File: src/rtl/apb_mbox_pkg.sv
// apb_mbox_pkg
// Shared definitions for the APB mailbox slave: register byte offsets, bit
// positions inside STATUS/CTRL/ISR, field widths and the APB FSM state enum.
// No ports (package).
package apb_mbox_pkg;

    localparam int unsigned DATA_W  = 32;
    localparam int unsigned COUNT_W = 9;
    localparam int unsigned WAIT_W  = 4;

    // Register byte offsets; PADDR[1:0] is ignored when decoding
    localparam int unsigned OFF_DATA   = 32'h00;
    localparam int unsigned OFF_STATUS = 32'h04;
    localparam int unsigned OFF_CTRL   = 32'h08;
    localparam int unsigned OFF_ISR    = 32'h0C;

    // STATUS fields
    localparam int unsigned STATUS_EMPTY_BIT = 0;
    localparam int unsigned STATUS_FULL_BIT  = 1;
    localparam int unsigned STATUS_COUNT_LSB = 8;

    // CTRL fields
    localparam int unsigned CTRL_IE_BIT    = 0;
    localparam int unsigned CTRL_FLUSH_BIT = 1;
    localparam int unsigned CTRL_WAIT_LSB  = 4;

    // ISR fields
    localparam int unsigned ISR_OVF_BIT = 0;
    localparam int unsigned ISR_UNF_BIT = 1;
    localparam int unsigned ISR_NE_BIT  = 2;

    typedef enum logic {
        ST_IDLE,
        ST_ACCESS
    } apb_state_e;

endpackage

File: src/rtl/apb_mbox_if.sv
// apb_mbox_if
// APB3 bus bundle between the bridge (master) and the mailbox (slave).
// Signals:
//   PSEL, PENABLE, PWRITE, PADDR[ADDR_WIDTH], PWDATA[32]  master -> slave
//   PRDATA[32], PREADY, PSLVERR                           slave -> master
// Modports: master, slave.
interface apb_mbox_if
    import apb_mbox_pkg::*;
#(
    parameter int ADDR_WIDTH = 8
);

    logic                  PSEL;
    logic                  PENABLE;
    logic                  PWRITE;
    logic [ADDR_WIDTH-1:0] PADDR;
    logic [DATA_W-1:0]     PWDATA;
    logic [DATA_W-1:0]     PRDATA;
    logic                  PREADY;
    logic                  PSLVERR;

    modport master (
        output PSEL, PENABLE, PWRITE, PADDR, PWDATA,
        input  PRDATA, PREADY, PSLVERR
    );

    modport slave (
        input  PSEL, PENABLE, PWRITE, PADDR, PWDATA,
        output PRDATA, PREADY, PSLVERR
    );

endinterface

File: src/rtl/apb_mbox_fifo.sv
// apb_mbox_fifo
// DEPTH-entry, 32-bit synchronous FIFO backing the mailbox DATA register.
// Ports:
//   PCLK, PRESET      clock, synchronous active-high reset
//   push, wdata       enqueue wdata (ignored when full)
//   pop               dequeue head (ignored when empty)
//   flush             drop all entries (pointers and count cleared)
//   rdata             current head entry
//   empty, full       occupancy flags
//   count[9]          number of stored entries
module apb_mbox_fifo
    import apb_mbox_pkg::*;
#(
    parameter int DEPTH = 16
) (
    input  logic               PCLK,
    input  logic               PRESET,
    input  logic               push,
    input  logic               pop,
    input  logic               flush,
    input  logic [DATA_W-1:0]  wdata,
    output logic [DATA_W-1:0]  rdata,
    output logic               empty,
    output logic               full,
    output logic [COUNT_W-1:0] count
);

    localparam int PTR_W = (DEPTH > 1) ? $clog2(DEPTH) : 1;
    localparam logic [COUNT_W-1:0] FULL_COUNT = COUNT_W'(DEPTH);

    logic [DATA_W-1:0] mem [DEPTH];
    logic [PTR_W-1:0]  wptr;
    logic [PTR_W-1:0]  rptr;

    logic do_push;
    logic do_pop;

    assign empty = (count == '0);
    assign full  = (count == FULL_COUNT);
    assign rdata = mem[rptr];

    // Guard here as well so a misbehaving parent cannot corrupt the pointers
    assign do_push = push & ~full;
    assign do_pop  = pop & ~empty;

    // Storage carries no reset; only the pointers define which words are valid
    always_ff @(posedge PCLK) begin
        if (!PRESET && !flush && do_push) begin
            mem[wptr] <= wdata;
        end
    end

    // Pointers are PTR_W bits wide, so incrementing wraps modulo DEPTH
    always_ff @(posedge PCLK) begin
        if (PRESET || flush) begin
            wptr  <= '0;
            rptr  <= '0;
            count <= '0;
        end else begin
            if (do_push) begin
                wptr <= wptr + 1'b1;
            end
            if (do_pop) begin
                rptr <= rptr + 1'b1;
            end
            case ({do_push, do_pop})
                2'b10:   count <= count + 1'b1;
                2'b01:   count <= count - 1'b1;
                default: count <= count;
            endcase
        end
    end

endmodule

File: src/rtl/apb_mbox_slave.sv
// apb_mbox_slave
// APB3 mailbox slave: a 32-bit FIFO behind a DATA register, with STATUS,
// CTRL (IE, FLUSH, WAIT) and ISR (OVF, UNF, NE) registers, programmable wait
// states and a level interrupt.
// Ports:
//   PCLK, PRESET   clock, synchronous active-high reset
//   bus            apb_mbox_if.slave (PSEL/PENABLE/PWRITE/PADDR/PWDATA in,
//                  PRDATA/PREADY/PSLVERR out)
//   INT            level interrupt, IE & (OVF | UNF | NE)
// Build option:
//   APB_MBOX_PSLVERR_EN  when defined, PSLVERR flags overflow pushes,
//                        underflow pops and unmapped accesses; otherwise
//                        PSLVERR is tied low.
module apb_mbox_slave
    import apb_mbox_pkg::*;
#(
    parameter int DEPTH      = 16,
    parameter int ADDR_WIDTH = 8,
    parameter int RESET_WAIT = 0
) (
    input  logic           PCLK,
    input  logic           PRESET,
    apb_mbox_if.slave      bus,
    output logic           INT
);

    apb_state_e          state;
    logic [WAIT_W-1:0]   wcnt;

    logic                ctrl_ie;
    logic [WAIT_W-1:0]   ctrl_wait;
    logic                isr_ovf;
    logic                isr_unf;

    logic [DATA_W-1:0]   fifo_rdata;
    logic                fifo_empty;
    logic                fifo_full;
    logic [COUNT_W-1:0]  fifo_count;

    logic [ADDR_WIDTH-1:0] addr_word;
    logic                hit_data;
    logic                hit_status;
    logic                hit_ctrl;
    logic                hit_isr;
    logic                mapped;

    logic                pready;
    logic                wr_done;
    logic                rd_done;
    logic                push;
    logic                pop;
    logic                flush;
    logic                ovf_evt;
    logic                unf_evt;
    logic                err_cond;
    logic                isr_w1c;
    logic [DATA_W-1:0]   rd_val;
    logic [1:0]          unused_addr_lsbs;

    // Address decode works on word addresses; the byte lane bits are ignored
    assign addr_word        = {bus.PADDR[ADDR_WIDTH-1:2], 2'b00};
    assign unused_addr_lsbs = bus.PADDR[1:0];
    assign hit_data         = (addr_word == ADDR_WIDTH'(OFF_DATA));
    assign hit_status       = (addr_word == ADDR_WIDTH'(OFF_STATUS));
    assign hit_ctrl         = (addr_word == ADDR_WIDTH'(OFF_CTRL));
    assign hit_isr          = (addr_word == ADDR_WIDTH'(OFF_ISR));
    assign mapped           = hit_data | hit_status | hit_ctrl | hit_isr;

    // PREADY is combinational so a zero-wait transfer completes in its first
    // access cycle; reset masks it so nothing can commit while PRESET is high
    assign pready  = ~PRESET & (state == ST_ACCESS) & bus.PSEL & bus.PENABLE
                   & (wcnt == '0);
    assign wr_done = pready & bus.PWRITE;
    assign rd_done = pready & ~bus.PWRITE;

    assign push    = wr_done & hit_data & ~fifo_full;
    assign ovf_evt = wr_done & hit_data & fifo_full;
    assign pop     = rd_done & hit_data & ~fifo_empty;
    assign unf_evt = rd_done & hit_data & fifo_empty;
    assign flush   = wr_done & hit_ctrl & bus.PWDATA[CTRL_FLUSH_BIT];
    assign isr_w1c = wr_done & hit_isr;

    assign err_cond = ovf_evt | unf_evt | (pready & ~mapped);

    apb_mbox_fifo #(
        .DEPTH (DEPTH)
    ) u_fifo (
        .PCLK   (PCLK),
        .PRESET (PRESET),
        .push   (push),
        .pop    (pop),
        .flush  (flush),
        .wdata  (bus.PWDATA),
        .rdata  (fifo_rdata),
        .empty  (fifo_empty),
        .full   (fifo_full),
        .count  (fifo_count)
    );

    // APB handshake FSM. The wait count is loaded at setup from the CTRL.WAIT
    // value current at that moment, so a CTRL write only affects later
    // transfers. Dropping PSEL in ACCESS abandons the transfer.
    always_ff @(posedge PCLK) begin
        if (PRESET) begin
            state <= ST_IDLE;
            wcnt  <= '0;
        end else begin
            case (state)
                ST_IDLE: begin
                    if (bus.PSEL && !bus.PENABLE) begin
                        state <= ST_ACCESS;
                        wcnt  <= ctrl_wait;
                    end
                end
                ST_ACCESS: begin
                    if (!bus.PSEL) begin
                        state <= ST_IDLE;
                    end else if (wcnt != '0) begin
                        wcnt <= wcnt - 1'b1;
                    end else if (bus.PENABLE) begin
                        state <= ST_IDLE;
                    end
                end
                default: begin
                    state <= ST_IDLE;
                end
            endcase
        end
    end

    // CTRL register; FLUSH is a pulse and is not stored
    always_ff @(posedge PCLK) begin
        if (PRESET) begin
            ctrl_ie   <= 1'b0;
            ctrl_wait <= WAIT_W'(RESET_WAIT);
        end else if (wr_done && hit_ctrl) begin
            ctrl_ie   <= bus.PWDATA[CTRL_IE_BIT];
            ctrl_wait <= bus.PWDATA[CTRL_WAIT_LSB +: WAIT_W];
        end
    end

    // Sticky error flags; a new event beats a simultaneous W1C clear
    always_ff @(posedge PCLK) begin
        if (PRESET) begin
            isr_ovf <= 1'b0;
            isr_unf <= 1'b0;
        end else begin
            isr_ovf <= (isr_ovf & ~(isr_w1c & bus.PWDATA[ISR_OVF_BIT])) | ovf_evt;
            isr_unf <= (isr_unf & ~(isr_w1c & bus.PWDATA[ISR_UNF_BIT])) | unf_evt;
        end
    end

    // Read data mux; an empty DATA read and unmapped reads return zero
    always_comb begin
        rd_val = '0;
        if (hit_data) begin
            rd_val = fifo_empty ? '0 : fifo_rdata;
        end else if (hit_status) begin
            rd_val[STATUS_EMPTY_BIT]             = fifo_empty;
            rd_val[STATUS_FULL_BIT]              = fifo_full;
            rd_val[STATUS_COUNT_LSB +: COUNT_W]  = fifo_count;
        end else if (hit_ctrl) begin
            rd_val[CTRL_IE_BIT]                  = ctrl_ie;
            rd_val[CTRL_WAIT_LSB +: WAIT_W]      = ctrl_wait;
        end else if (hit_isr) begin
            rd_val[ISR_OVF_BIT]                  = isr_ovf;
            rd_val[ISR_UNF_BIT]                  = isr_unf;
            rd_val[ISR_NE_BIT]                   = ~fifo_empty;
        end
    end

    assign bus.PREADY = pready;
    assign bus.PRDATA = rd_done ? rd_val : '0;

`ifdef APB_MBOX_PSLVERR_EN
    assign bus.PSLVERR = err_cond;
`else
    logic unused_err_cond;
    assign unused_err_cond = err_cond;
    assign bus.PSLVERR     = 1'b0;
`endif

    assign INT = ~PRESET & ctrl_ie & (isr_ovf | isr_unf | ~fifo_empty);

endmodule

File: src/flat_wrapper.sv
// flat-port wrapper written by rule: the top's interface ports become plain ports
module apb_mbox_slave_flat import apb_mbox_pkg::*;
#(
    parameter int DEPTH      = 16,
    parameter int ADDR_WIDTH = 8,
    parameter int RESET_WAIT = 0
)
  (PCLK, PRESET, INT, bus_PSEL, bus_PENABLE, bus_PWRITE, bus_PADDR, bus_PWDATA, bus_PRDATA, bus_PREADY, bus_PSLVERR);
  apb_mbox_if #(.ADDR_WIDTH(ADDR_WIDTH)) bus_i ();
  input  logic PCLK;
  input  logic PRESET;
  output logic INT;
  input wire logic [$bits(bus_i.PSEL)-1:0] bus_PSEL;
  input wire logic [$bits(bus_i.PENABLE)-1:0] bus_PENABLE;
  input wire logic [$bits(bus_i.PWRITE)-1:0] bus_PWRITE;
  input wire logic [$bits(bus_i.PADDR)-1:0] bus_PADDR;
  input wire logic [$bits(bus_i.PWDATA)-1:0] bus_PWDATA;
  output wire logic [$bits(bus_i.PRDATA)-1:0] bus_PRDATA;
  output wire logic [$bits(bus_i.PREADY)-1:0] bus_PREADY;
  output wire logic [$bits(bus_i.PSLVERR)-1:0] bus_PSLVERR;
  assign bus_i.PSEL = bus_PSEL;
  assign bus_i.PENABLE = bus_PENABLE;
  assign bus_i.PWRITE = bus_PWRITE;
  assign bus_i.PADDR = bus_PADDR;
  assign bus_i.PWDATA = bus_PWDATA;
  assign bus_PRDATA = bus_i.PRDATA;
  assign bus_PREADY = bus_i.PREADY;
  assign bus_PSLVERR = bus_i.PSLVERR;
  apb_mbox_slave #(.DEPTH(DEPTH), .ADDR_WIDTH(ADDR_WIDTH), .RESET_WAIT(RESET_WAIT)) u_core (.PCLK(PCLK), .PRESET(PRESET), .bus(bus_i), .INT(INT));
endmodule
File: config.mk
export PLATFORM = asap7
export DESIGN_NAME = apb_mbox_slave_flat
export DESIGN_NICKNAME = d
export VERILOG_FILES = /design/src/rtl/apb_mbox_pkg.sv /design/src/rtl/apb_mbox_if.sv /design/src/rtl/apb_mbox_fifo.sv /design/src/rtl/apb_mbox_slave.sv /design/src/flat_wrapper.sv
export SDC_FILE = /design/constraint.sdc
export NUM_CORES = 1
export LEC_CHECK = 0
export ABC_AREA = 1
export BUFFER_PORTS_ARGS = -buffer_cell BUFx3_ASAP7_75t_R
export CAP_MARGIN = 5
export CORE_UTILIZATION = 50
export CORNER = BC
export DETAILED_ROUTE_END_ITERATION = 12
export PLACE_DENSITY = 0.69
export SLEW_MARGIN = 30
export SYNTH_ARGS = -nofsm -noshare
export SYNTH_HDL_FRONTEND = slang
export SYNTH_SLANG_ARGS = --single-unit
File: constraint.sdc
# times in ps, capacitances in fF
create_clock -name PCLK -period 350 [get_ports PCLK]
set_clock_uncertainty 5 [all_clocks]
set_input_delay 70 -clock PCLK [delete_from_list [all_inputs] [get_ports PCLK]]
set_output_delay 70 -clock PCLK [all_outputs]
set_load 1 [all_outputs]
==> Word-level counts from Yosys, hierarchy flattened <==
Memory sizes are Yosys's and may differ from the RTL's. A register that Yosys moved wholly into a read port is not among the register bits.
Index checks and enable logic that the tools add are counted.
{ "word_totals": {"ram_bits": 512, "word_cells": 100, "romBits": 0, "regBits": 29, "latch_bits": 0, "memories": 1} }
{ "classes": {"div_mod_pow": 0, "n_bitwise": 34, "eq_ne": 9, "reduce_logical": 14, "add_sub_neg": 5, "n_shift": 0, "mux": 28, "multipliers": 0, "order_cmp": 0} }
{ "memory_table": {"columns": ["name", "depth", "width", "read_ports", "rd_clocked_by_memory_dff", "wr", "line", "rtl"], "rows": [
  ["u_core.u_fifo.mem", 16, 32, 1, 1, 1, "apb_mbox_fifo.sv:31", "logic [DATA_W-1:0] mem [DEPTH];"]
]} }
{ "op_table": {"columns": ["operator", "count"], "rows": [
  ["32-bit two-way mux", 2],
  ["4-bit two-way mux", 7],
  ["1-bit bitwise AND", 23],
  ["9-bit one-hot mux with 2 select lines", 1],
  ["15-bit two-way mux", 1],
  ["13-bit two-way mux", 1],
  ["6-bit by 2-bit equality test with 1-bit output, second input constant", 2],
  ["9-bit by 1-bit adder with 9-bit output, second input constant", 1],
  ["9-bit by 5-bit equality test with 1-bit output, second input constant", 1],
  ["9-bit logical NOT", 1],
  ["1-bit two-way mux", 9],
  ["9-bit two-way mux", 1],
  ["9-bit by 1-bit subtractor with 9-bit output, second input constant", 1],
  ["4-bit by 1-bit adder with 4-bit output, second input constant", 2],
  ["8-bit logical NOT", 1],
  ["4-bit one-hot mux with 2 select lines", 1],
  ["1-bit inverter", 7],
  ["6-bit by 1-bit equality test with 1-bit output, second input constant", 1],
  ["3-bit two-way mux", 2],
  ["1-bit logical AND", 4],
  ["4-bit logical NOT", 1],
  ["2-bit two-way mux", 2],
  ["2-bit inequality test, second input constant", 2],
  ["1-bit OR", 4],
  ["other kinds (10)", 12]
]} }

==> Longest topological paths before layout <==
Gate-level depths: netlist (run 1).
{ "logic_depth": {"depth_word": 13, "mapped_depth": 15} }

==> Hierarchy <==
From an unflattened synthesis (run 1), not the netlist that was laid out.
{ "hier_totals": {"cells_unflattened": 2913, "hier_area_um2": 378.803} }
{ "modules_own_cells": {"columns": ["module", "cells_per_inst", "area_per_inst_um2", "instances"], "rows": [
  ["apb_mbox_fifo", 2716, 357.735, 1],
  ["apb_mbox_slave", 197, 21.068, 1]
]} }

==> Worst setup path after synthesis (run 1) <==
Ideal clock, no wire load.
{ "synth_timing": {"kind": "input -> output", "from": "input PRESET", "to": "output bus_PRDATA[13]", "setup_slack_ps": 52.8, "path_buffers": 2, "cell_stages": 10, "t_arrival_ps": 222.2, "path_cell_list": "INVx2 NAND2x1 NOR2x2 NAND2x2 NOR2x2 NAND2x1 BUFx2 BUFx2 AO21x1 OAI21x1"} }
{ "synth_via": {"elab_chain_cells": 7} }
{ "synth_rtl": {"columns": ["item", "line", "rtl"], "rows": [
  ["start, declared", "flat_wrapper.sv:11", "input logic PRESET;"],
  ["1-bit inverter", "apb_mbox_slave.sv:71", "assign pready = ~PRESET & (state == ST_ACCESS) & bus.PSEL & bus.PENABLE"],
  ["1-bit bitwise AND (3 in series)", "apb_mbox_slave.sv:71", null],
  ["1-bit bitwise AND", "apb_mbox_slave.sv:72", "& (wcnt == '0);"],
  ["1-bit bitwise AND", "apb_mbox_slave.sv:74", "assign rd_done = pready & ~bus.PWRITE;"],
  ["32-bit two-way mux", "apb_mbox_slave.sv:173", "assign bus.PRDATA = rd_done ? rd_val : '0;"],
  ["end, declared", "flat_wrapper.sv:18", "output wire logic [$bits(bus_i.PRDATA)-1:0] bus_PRDATA;"]
]} }
No other way between the ends.

==> reports/metrics.csv, run 1 <==
metric;value;unit
run status;finished, violations left;
failing checks;negative setup slack;
die extent in y;30.2;microns
Core Box Area;792;sq um
total CTS buffers;28;
Yosys top cell area share;39.9;%
worst skew pair latency;79;ps
Avg Cell Area, Syn;0.126;sq um
P_leak;0.318;uW
Pre-antenna DRT Iters;4;
Avg WL per Cell;2.69;microns
clk sinks;545;
largest cells by area after synthesis;DFFHQNx1 40%, AO21x1 17%, OAI21x1 14%;
Detailed Route Iter0 Violations;598;
Worst Path Arrival;312;ps
Clock Path Buffers;3;
max cap viols;0;
largest net degree at the start of global routing;75;
placed insts;3342;
Top FF cell, synth;DFFHQNx1;
GRT overflow;0;
fin nets;3217;
final setup margin;-36.7;ps
most common cell in the netlist;AO21x1;
peak supply drop;5010;uV
Worst Reg2Reg Path Length in Cells;9;
final setup fails;32;
CP Capture Type;output pin;
Worst slew margin;41.9;%
DPL Wire Length;5.60;mm
CTS tree;done;
Clock Pin Slew Worst Setup and Hold Paths;18;ps
Hold Slack;3.55;ps
top achievable clock speed;2590;MHz
Non-Filler Instances;3452;
post-synthesis cell type count;37;
H-tree depth;1;
Crit Path Category;reg2out;
GPL Wtd Cong;0.572;
DR vias/cell;8.10;
Area growth syn-to-layout;6.56;%
Yosys reg bits;545;
residual DRC count;0;
leading area contributor after synthesis;DFFHQNx1;
first-pass GRT wire length;13.7;mm
power density over the cells;10200;mW/mm^2
total track usage;11.6;%
vias in the first global route;25000;
Row Count;104;
Crit Path Max Fanout;21;
Seq/Total Area, Yosys;39.9;%
min-delay src;bus_PWDATA[0];
WL M4;1.08;mm
root buffer cell;BUFx8;
RSZ-0062 raised after global routing;yes;
worst path required time;275;ps
DR top layer;M5;
Routed Antenna Nets;0;
Setup crit start kind;flip-flop;
num ports;80;
drt total wl;9.28;mm
via count;28000;
fin crit share;110;%
Commonest cells post-synth;774 x AO21x1, 545 x DFFHQNx1, 479 x OAI21x1;
RR Startpoint;u_core.u_fifo.count[1];
die span in x;30.2;microns
final antenna diode count;0;
Starting Density;50.3;%
actual slew at the worst max-slew pin;186;ps
min-delay worst type;in2reg;
Post-Syn Instances;3173;
Tmin final;387;ps
slowest stage cell, crit path;DFFHQNx3;
CP peak stage delay;56;ps
DRT M2 WL;3.49;mm
share of layout cells above drive strength 1;20.2;%
syn nets;3219;
wire length on M3;4.59;mm
hold depth;2;
Synth async-reset ratio;0;%
critical-path cell list;BUFx12f > INVx6 > BUFx12f > AO21x1 > AO21x1 > AND3x1 > OR3x1 > AO21x2 > OAI21x1 > BUFx3;
Buffers on Ports;76;
setup_tns;-1009;ps
final hold violation count;0;
mapped cell area;398;sq um
Synth Warn #;1;
die area;914;sq um
final max-slew violation count;0;
-- cells by family (layout without fill, tap and decap cells) --
group	Yosys count	in the layout	synth area share [%]
xor+xnor	12	12	0.483
buf+inv	625	643	9.80
other cells	1	1	0.0110
simple gates	553	553	13.7
fa+ha+maj	1	1	0.0512
flops	545	545	39.9
compound gates	1436	1436	36.0
-- what timing repair did --
item | in CTS | in global routing
pin swaps | 49 | 16
setup endpoints to repair | 32 | 32
hold buffers | 24 | 0
hold endpoints to repair | 41 | 0
gates cloned | 15 | 13
resized for setup | 95 | 27
setup buffers | 9 | 1
-- report_power, final --
group	internal (uW)	switching, uW
combinational	26.4	80.6
clock	1020	849
sequential	2340	1.54
-- placed cells by master (no fill, tap or decap), types with 2 or more instances in the layout --
cell type  count
AOI21x1       26
BUFx12         4
NOR2x1        34
BUFx2         28
NAND2x1      281
INVx2          4
BUFx6f        38
NAND2x2       89
OA21x2       139
NAND3x1        4
OR2x2          7
AO21x1       762
BUFx4f        11
OAI21x1      479
AOI221x1       5
XNOR2x2        4
NOR2x2         4
OR3x1         13
INVx1        346
DFFHQNx2       2
BUFx3        132
BUFx16f       27
XOR2x2         8
BUFx12f       24
OA211x2        7
OR5x2          4
DFFHQNx1     542
AO21x2        12
BUFx8          5
BUFx4          4
NOR3x1         5
AOI211x1       3
INVx4          3
AND2x4         3
AND3x1        40
AND2x2        65
BUFx24         6
INVx3          7
-- layer usage --
metal  up-vias  global-route usage [%]
M4         121                    2.02
M3        1791                    24.4
M6           0                       0
M7           -                       0
M1       10400                       -
M5           0                    1.25
M2       15600                    28.6
-- cell type report --
class	count	area, sq um
inverters	355	15.8
flip-flops and latches	545	159
fillers	3935	367
tie cells	1	0.0437
repair inverters	1	0.117
repair buffers	237	27.9
well taps	261	7.61
clock inverters	8	0.860
multi-input cells	2002	201
clock buffers	42	12.3
-- state kept, by name (all words and copies together) (netlist names), 4 cells and up, named ones only --
name,flops
u_core.u_fifo.mem,512
u_core.u_fifo.count,9
u_core.ctrl_wait,4
u_core.u_fifo.rptr,4
u_core.u_fifo.wptr,4
u_core.wcnt,4
-- final timing paths --
kind | to | slack [ps]
max reg2reg | u_core.u_fifo.mem[14][29] | 26
min reg2reg | u_core.u_fifo.mem[15][26] | 38
max | bus_PRDATA[7] | -37
min | u_core.u_fifo.mem[11][0] | 4
-- critical path: cells and delay by family (launching register included) --
kind            cells  cell delay (ps)
buf+inv             4               63
compound gates      4               67
flops               1               56
simple gates        2               31
-- metrics by stage --
stage	cell area, sq um	utilization (%)	setup slack, ps	power (uW)
global placement	401	50.6	11.2	2530
CTS	422	53.3	-31.8	4320
finish	424	53.6	-36.7	4320
detailed placement	401	50.6	7.88	2530
global route	424	53.6	-42.7	4380
floorplan	398	-	52.8	2500
(Power assumes the default switching activity.)
==> run 2: changes to the inputs <==
--- a/config.mk
+++ b/config.mk
@@ -6,11 +6,11 @@
 export NUM_CORES = 1
 export LEC_CHECK = 0
 export ABC_AREA = 1
-export BUFFER_PORTS_ARGS = -buffer_cell BUFx3_ASAP7_75t_R
 export CAP_MARGIN = 5
 export CORE_UTILIZATION = 50
 export CORNER = BC
 export DETAILED_ROUTE_END_ITERATION = 12
+export DONT_BUFFER_PORTS = 1
 export PLACE_DENSITY = 0.69
 export SLEW_MARGIN = 30
 export SYNTH_ARGS = -nofsm -noshare
==> run 2 against run 1 <==
Against the previous run: the flow still finishes with violations (negative setup slack); sequential share of layout area decreased by 0.26 points; total power increased by 1.6%; clock power increased by 4%; sequential power about the same; first-iteration DRC count decreased by 9.0%; maximum frequency increased by 2.6%; final cell count increased by 0.78%; hold slack got worse by 0.28 ps; highest routed layer is now M6.
==> reports/metrics.csv, run 2 (synthesized netlist as in run 1, its figures left out) <==
metric;value;unit
RSZ-0062 raised after global routing;yes;
Worst Reg2Reg Path Length in Cells;10;
root buffer cell;BUFx8;
Avg WL per Cell;2.82;microns
Routed Antenna Nets;0;
DR vias/cell;8.21;
Hold Slack;3.27;ps
M4 usage;2.62;%
die area;914;sq um
final setup margin;-27.0;ps
CP Capture Type;output pin;
Worst Path Arrival;302;ps
Reg with most FFs;u_core.u_fifo.mem;
largest net degree at the start of global routing;75;
Row Count;104;
Crit Path Category;reg2out;
Crit Path Max Fanout;51;
P_leak;0.323;uW
final hold violation count;0;
Design Area, Final;428;sq um
final antenna diode count;0;
DPL Wire Length;5.65;mm
Psw;969;uW
die extent in y;30.2;microns
Core Box Area;792;sq um
hold worst-path end;u_core.u_fifo.mem[11][15];
share of layout cells above drive strength 1;20.9;%
worst skew pair latency;80;ps
final setup fails;32;
Worst slew margin;51.1;%
combinational share of power;2.2;%
Area growth syn-to-layout;7.33;%
drt total wl;9.80;mm
GRT M2 Usage;29.0;%
max cap viols;0;
largest registers;u_core.u_fifo.mem (512), u_core.u_fifo.count (9);
Non-Filler Instances;3479;
Tmin final;377;ps
residual DRC count;0;
Detailed Route Iter0 Violations;544;
min-delay worst type;in2reg;
Clk network pwr share;44.5;%
Worst R2R End;u_core.u_fifo.mem[3][14];
total CTS buffers;29;
fin crit share;108;%
run status;finished, violations left;
FF-to-FF setup slack;21;ps
final max-slew violation count;0;
GPL Wtd Cong;0.558;
power density over the cells;10300;mW/mm^2
internal cell power;3420;uW
vias in the first global route;24800;
RR Startpoint;u_core.u_fifo.count[2];
Reg power frac;53.4;%
via count;28600;
total track usage;12.2;%
failing checks;negative setup slack;
first-pass GRT wire length;14.2;mm
num ports;80;
most frequent cells in the layout;763 x AO21x1, 541 x DFFHQNx1, 479 x OAI21x1;
H-tree depth;1;
max reg flops;512;
commonest non-fill, non-tap cell in the layout;AO21x1;
Setup crit start kind;flip-flop;
fin nets;3242;
min-delay src;bus_PWDATA[15];
actual slew at the worst max-slew pin;156;ps
Cell Area, Placed;395;sq um
Buffers on Ports;0;
M3 GRT Util;25.8;%
CTS tree;done;
peak supply drop;5990;uV
Clock Path Buffers;3;
switch share;22.1;%
placed insts;3272;
worst path required time;275;ps
Starting Density;50.3;%
busiest grt layer;M2;
die span in x;30.2;microns
top achievable clock speed;2650;MHz
clk sinks;545;
hold depth;2;
Clock Pin Slew Worst Setup and Hold Paths;18;ps
GRT overflow;0;
Pre-antenna DRT Iters;4;
## run 2: timing repair
| action | 4_1_cts | 5_1_grt |
|---|---|---|
| gates resized for setup | 85 | 45 |
| hold buffers | 80 | 1 |
| gates cloned | 16 | 18 |
| setup endpoints to repair | 32 | 32 |
| setup buffers | 17 | 23 |
| pin swaps | 6 | 30 |
| endpoints found under the hold margin | 59 | 1 |
## run 2: how the worst max path moves through the flow
stage | endpoint | slack (ps) | depth (start not counted)
global placement | u_core.u_fifo.mem[8][0] | 17 | 14
detailed placement | u_core.u_fifo.mem[8][0] | 13 | 14
finish | bus_PRDATA[14] | -27 | 8
floorplan | bus_PRDATA[13] | 53 | 10
CTS | bus_PRDATA[11] | -22 | 9
global route | bus_PRDATA[2] | -42 | 9
## run 2: power groups by stage
stage	Combinational, uW	Clock (uW)	Sequential [uW]
global placement	76.5	0	2430
detailed placement	77.2	0	2430
CTS	94.9	1950	2340
finish	95.7	1950	2340
floorplan	76.1	0	2430
global route	99.0	2010	2340
## run 2: per-layer routing
metal,share of wire [%],routed length (microns)
M6,0.020,2
M5,1.9,186
M4,13,1270
M7,0,0
M2,35,3460
M3,50,4880
## run 2: worst max-delay path, cell delays in order, from the launching register on
cell      delay, ps
DFFHQNx2         43
BUFx6f           19
BUFx16f          20
AO21x1           27
AO21x1           16
AND3x1           12
OR3x1            23
AO21x2           25
OAI21x1           8
## run 2: cell type report
class	instances	area (sq um)
tap	261	7.61
multi-input combinational	2002	201
clock buffer	44	12.6
sequential	545	159
inverter	355	16.0
fill	3824	364
clock inverter	9	1.46
tie	1	0.0437
timing repair inverter	4	0.379
timing repair buffer	258	29.8
## run 2: through the flow
step	utilization [%]	worst slack [ps]	setup TNS [ps]	power [uW]
2_1_floorplan	-	52.8	0	2500
3_3_place_gp	49.9	16.8	0	2500
3_5_place_dp	49.9	13.4	0	2500
4_1_cts	53.3	-22.4	-575	4390
5_1_grt	54.0	-41.5	-906	4450
6_report	54.0	-27.0	-590	4390
==> run 3: changes to the inputs <==
==> constraint.sdc (replaced) <==
# times in ps, capacitances in fF
create_clock -name PCLK -period 397 [get_ports PCLK]
set_clock_uncertainty 5 [all_clocks]
set_input_delay 79.4 -clock PCLK [delete_from_list [all_inputs] [get_ports PCLK]]
set_output_delay 79.4 -clock PCLK [all_outputs]
set_load 1 [all_outputs]
==> run 3 against run 2 <==
Against the previous run: the flow still finishes with violations (negative setup slack); highest routed layer is now M7; hold slack better by 1.1 ps; combinational power is 16% lower; sequential cell count stayed put; wire length is 5.0% lower; largest power group unchanged; core utilization is 1.6 points lower; sequential power is 12% lower; design area is 2.9% lower; worst setup slack better by 23 ps; critical path depth is 1 lower; non-clock buffer count is 104 lower; global-route usage is 0.71 points lower.
==> reports/metrics.csv, run 3 (synthesized netlist as in run 1, its figures left out) <==
metric;value;unit
CP Capture Type;output pin;
Pwr Total;3780;uW
first-pass GRT wire length;13.6;mm
residual DRC count;0;
Area growth syn-to-layout;4.17;%
commonest non-fill, non-tap cell in the layout;AO21x1;
FF/Latch Area;159;sq um
CP peak stage delay;61;ps
P_leak;0.303;uW
setup_tns;-6.17;ps
run status;finished, violations left;
largest net degree at the start of global routing;96;
Tmin final;401;ps
final max-slew violation count;0;
Row Count;104;
FF-to-FF setup slack;69;ps
layout filler cell count;3932;
Clock Path Buffers;3;
final setup margin;-4.18;ps
power density over the cells;9100;mW/mm^2
DR vias/cell;8.13;
root buffer cell;BUFx8;
num ports;80;
slowest stage cell, crit path;DFFHQNx3;
final antenna diode count;0;
Core Box Area;792;sq um
max cap viols;0;
GRT overflow;0;
GPL Wtd Cong;0.563;
hold worst-path end;u_core.state;
DPL Wire Length;5.53;mm
failing checks;negative setup slack;
critical-path cell list;BUFx3 > BUFx8 > AO21x1 > AND3x1 > OR3x1 > AO21x2 > OAI21x1;
max reg flops;512;
worst path required time;313;ps
CTS tree;done;
hold depth;2;
vias in the first global route;24600;
actual slew at the worst max-slew pin;154;ps
worst skew pair latency;81;ps
min-delay src;bus_PENABLE;
Pre-antenna DRT Iters;4;
Buf/Inv on CP;2;
top achievable clock speed;2490;MHz
H-tree depth;1;
min-delay worst type;in2reg;
Crit Path Category;reg2out;
final setup fails;4;
via count;27400;
multi-input logic area;201;sq um
Worst Path Arrival;317;ps
clk sinks;545;
Clock Pin Slew Worst Setup and Hold Paths;16;ps
final hold violation count;0;
die span in x;30.2;microns
Buffers on Ports;0;
Starting Density;50.3;%
fin nets;3134;
most frequent cells in the layout;769 x AO21x1, 541 x DFFHQNx1, 479 x OAI21x1;
drt total wl;9.31;mm
Setup crit start kind;flip-flop;
Worst Reg2Reg Path Length in Cells;14;
fin crit share;101;%
total track usage;11.5;%
largest registers;u_core.u_fifo.mem (512), u_core.u_fifo.count (9);
total CTS buffers;28;
RR Startpoint;u_core.state;
RSZ-0062 raised after global routing;yes;
die extent in y;30.2;microns
Routed Antenna Nets;0;
share of layout cells above drive strength 1;17.9;%
Worst R2R End;u_core.u_fifo.mem[8][27];
critical path's top delay family;compound AO/OA/AOI/OAI gates;
Avg WL per Cell;2.76;microns
peak supply drop;5330;uV
Reg with most FFs;u_core.u_fifo.mem;
die area;914;sq um
Crit Path Max Fanout;47;
Detailed Route Iter0 Violations;574;
Worst slew margin;51.9;%
==> run 3: cell count changes in the layout (fill, tap and decap cells not counted), moves of 3 or more <==
cell,previous run,this run
AND2x4,1,4
BUFx8,5,10
BUFx12f,27,2
BUFx4f,13,6
BUFx16f,28,34
INVx8,3,0
BUFx3,84,66
BUFx12,7,3
AO21x2,11,5
BUFx4,6,1
BUFx2,83,39
BUFx6f,45,31
AND2x2,67,64
AO21x1,763,769
==> run 3: metrics by stage <==
stage | utilization (%) | cell area (sq um) | worst slack, ps | hold WS (ps) | cells
CTS | 51.7 | 409 | -3.94 | 0.696 | 3344
detailed placement | 49.7 | 393 | 46.1 | 37.7 | 3256
finish | 52.4 | 415 | -4.18 | 4.41 | 3371
floorplan | - | 398 | 81.0 | 36.6 | 3173
global route | 52.4 | 415 | -11.5 | 2.53 | 3371
global placement | 49.7 | 393 | 49.8 | 37.4 | 3256
==> run 3: how the worst max path moves through the flow <==
stage / start / end / slack, ps / cells after the start
finish: flip-flop / bus_PRDATA[14] / -4 / 7
global route: flip-flop / bus_PRDATA[14] / -11 / 7
CTS: flip-flop / bus_PRDATA[14] / -4 / 7
detailed placement: PRESET / u_core.u_fifo.mem[8][11] / 46 / 14
global placement: PRESET / u_core.u_fifo.mem[8][11] / 50 / 14
floorplan: PRESET / bus_PRDATA[13] / 81 / 10
==> run 3: worst reg2reg max path: cells and delay by family, from the launching register on <==
family	cells	stage delay [ps]
buffers and inverters	4	70
DFF	1	53
AOI/OAI and AO/OA	1	6
and+or+nand+nor	9	170
==> run 3: power breakdown <==
group | switching, uW | total, uW | internal [uW]
Clock | 754 | 1630 | 878
Combinational | 65.6 | 80.0 | 14.2
Sequential | 1.23 | 2060 | 2060
Total | 821 | 3780 | 2960
==> run 3: repair_timing <==
item | CTS | global route
hold endpoints to repair | 58 | 0
hold buffers | 35 | 0
pin swaps | 0 | 10
setup endpoints to repair | 15 | 25
setup buffers | 1 | 12
gates resized for setup | 10 | 46
cloned | 0 | 15
==> run 3: per-layer routing <==
| layer | wire [microns] | track usage [%] | vias to the layer above |
|---|---|---|---|
| M7 | 4 | 0 | - |
| M6 | 0 | 0 | 2 |
| M5 | 145 | 1.31 | 2 |
| M4 | 1050 | 1.94 | 121 |
| M3 | 4640 | 24.5 | 1782 |
| M2 | 3470 | 27.6 | 15200 |
| M1 | - | - | 10300 |
==> run 3: final cells by class <==
| type | instances | area share (%) |
|---|---|---|
| Multi-Input combinational cell | 2002 | 48.4 |
| Sequential cell | 545 | 38.3 |
| Timing Repair Buffer | 154 | 4.45 |
| Inverter | 355 | 3.84 |
| Clock buffer | 45 | 2.94 |
| Tap cell | 261 | 1.83 |
| Clock inverter | 7 | 0.204 |
| Timing Repair inverter | 1 | 0.0281 |
| Tie cell | 1 | 0.0105 |
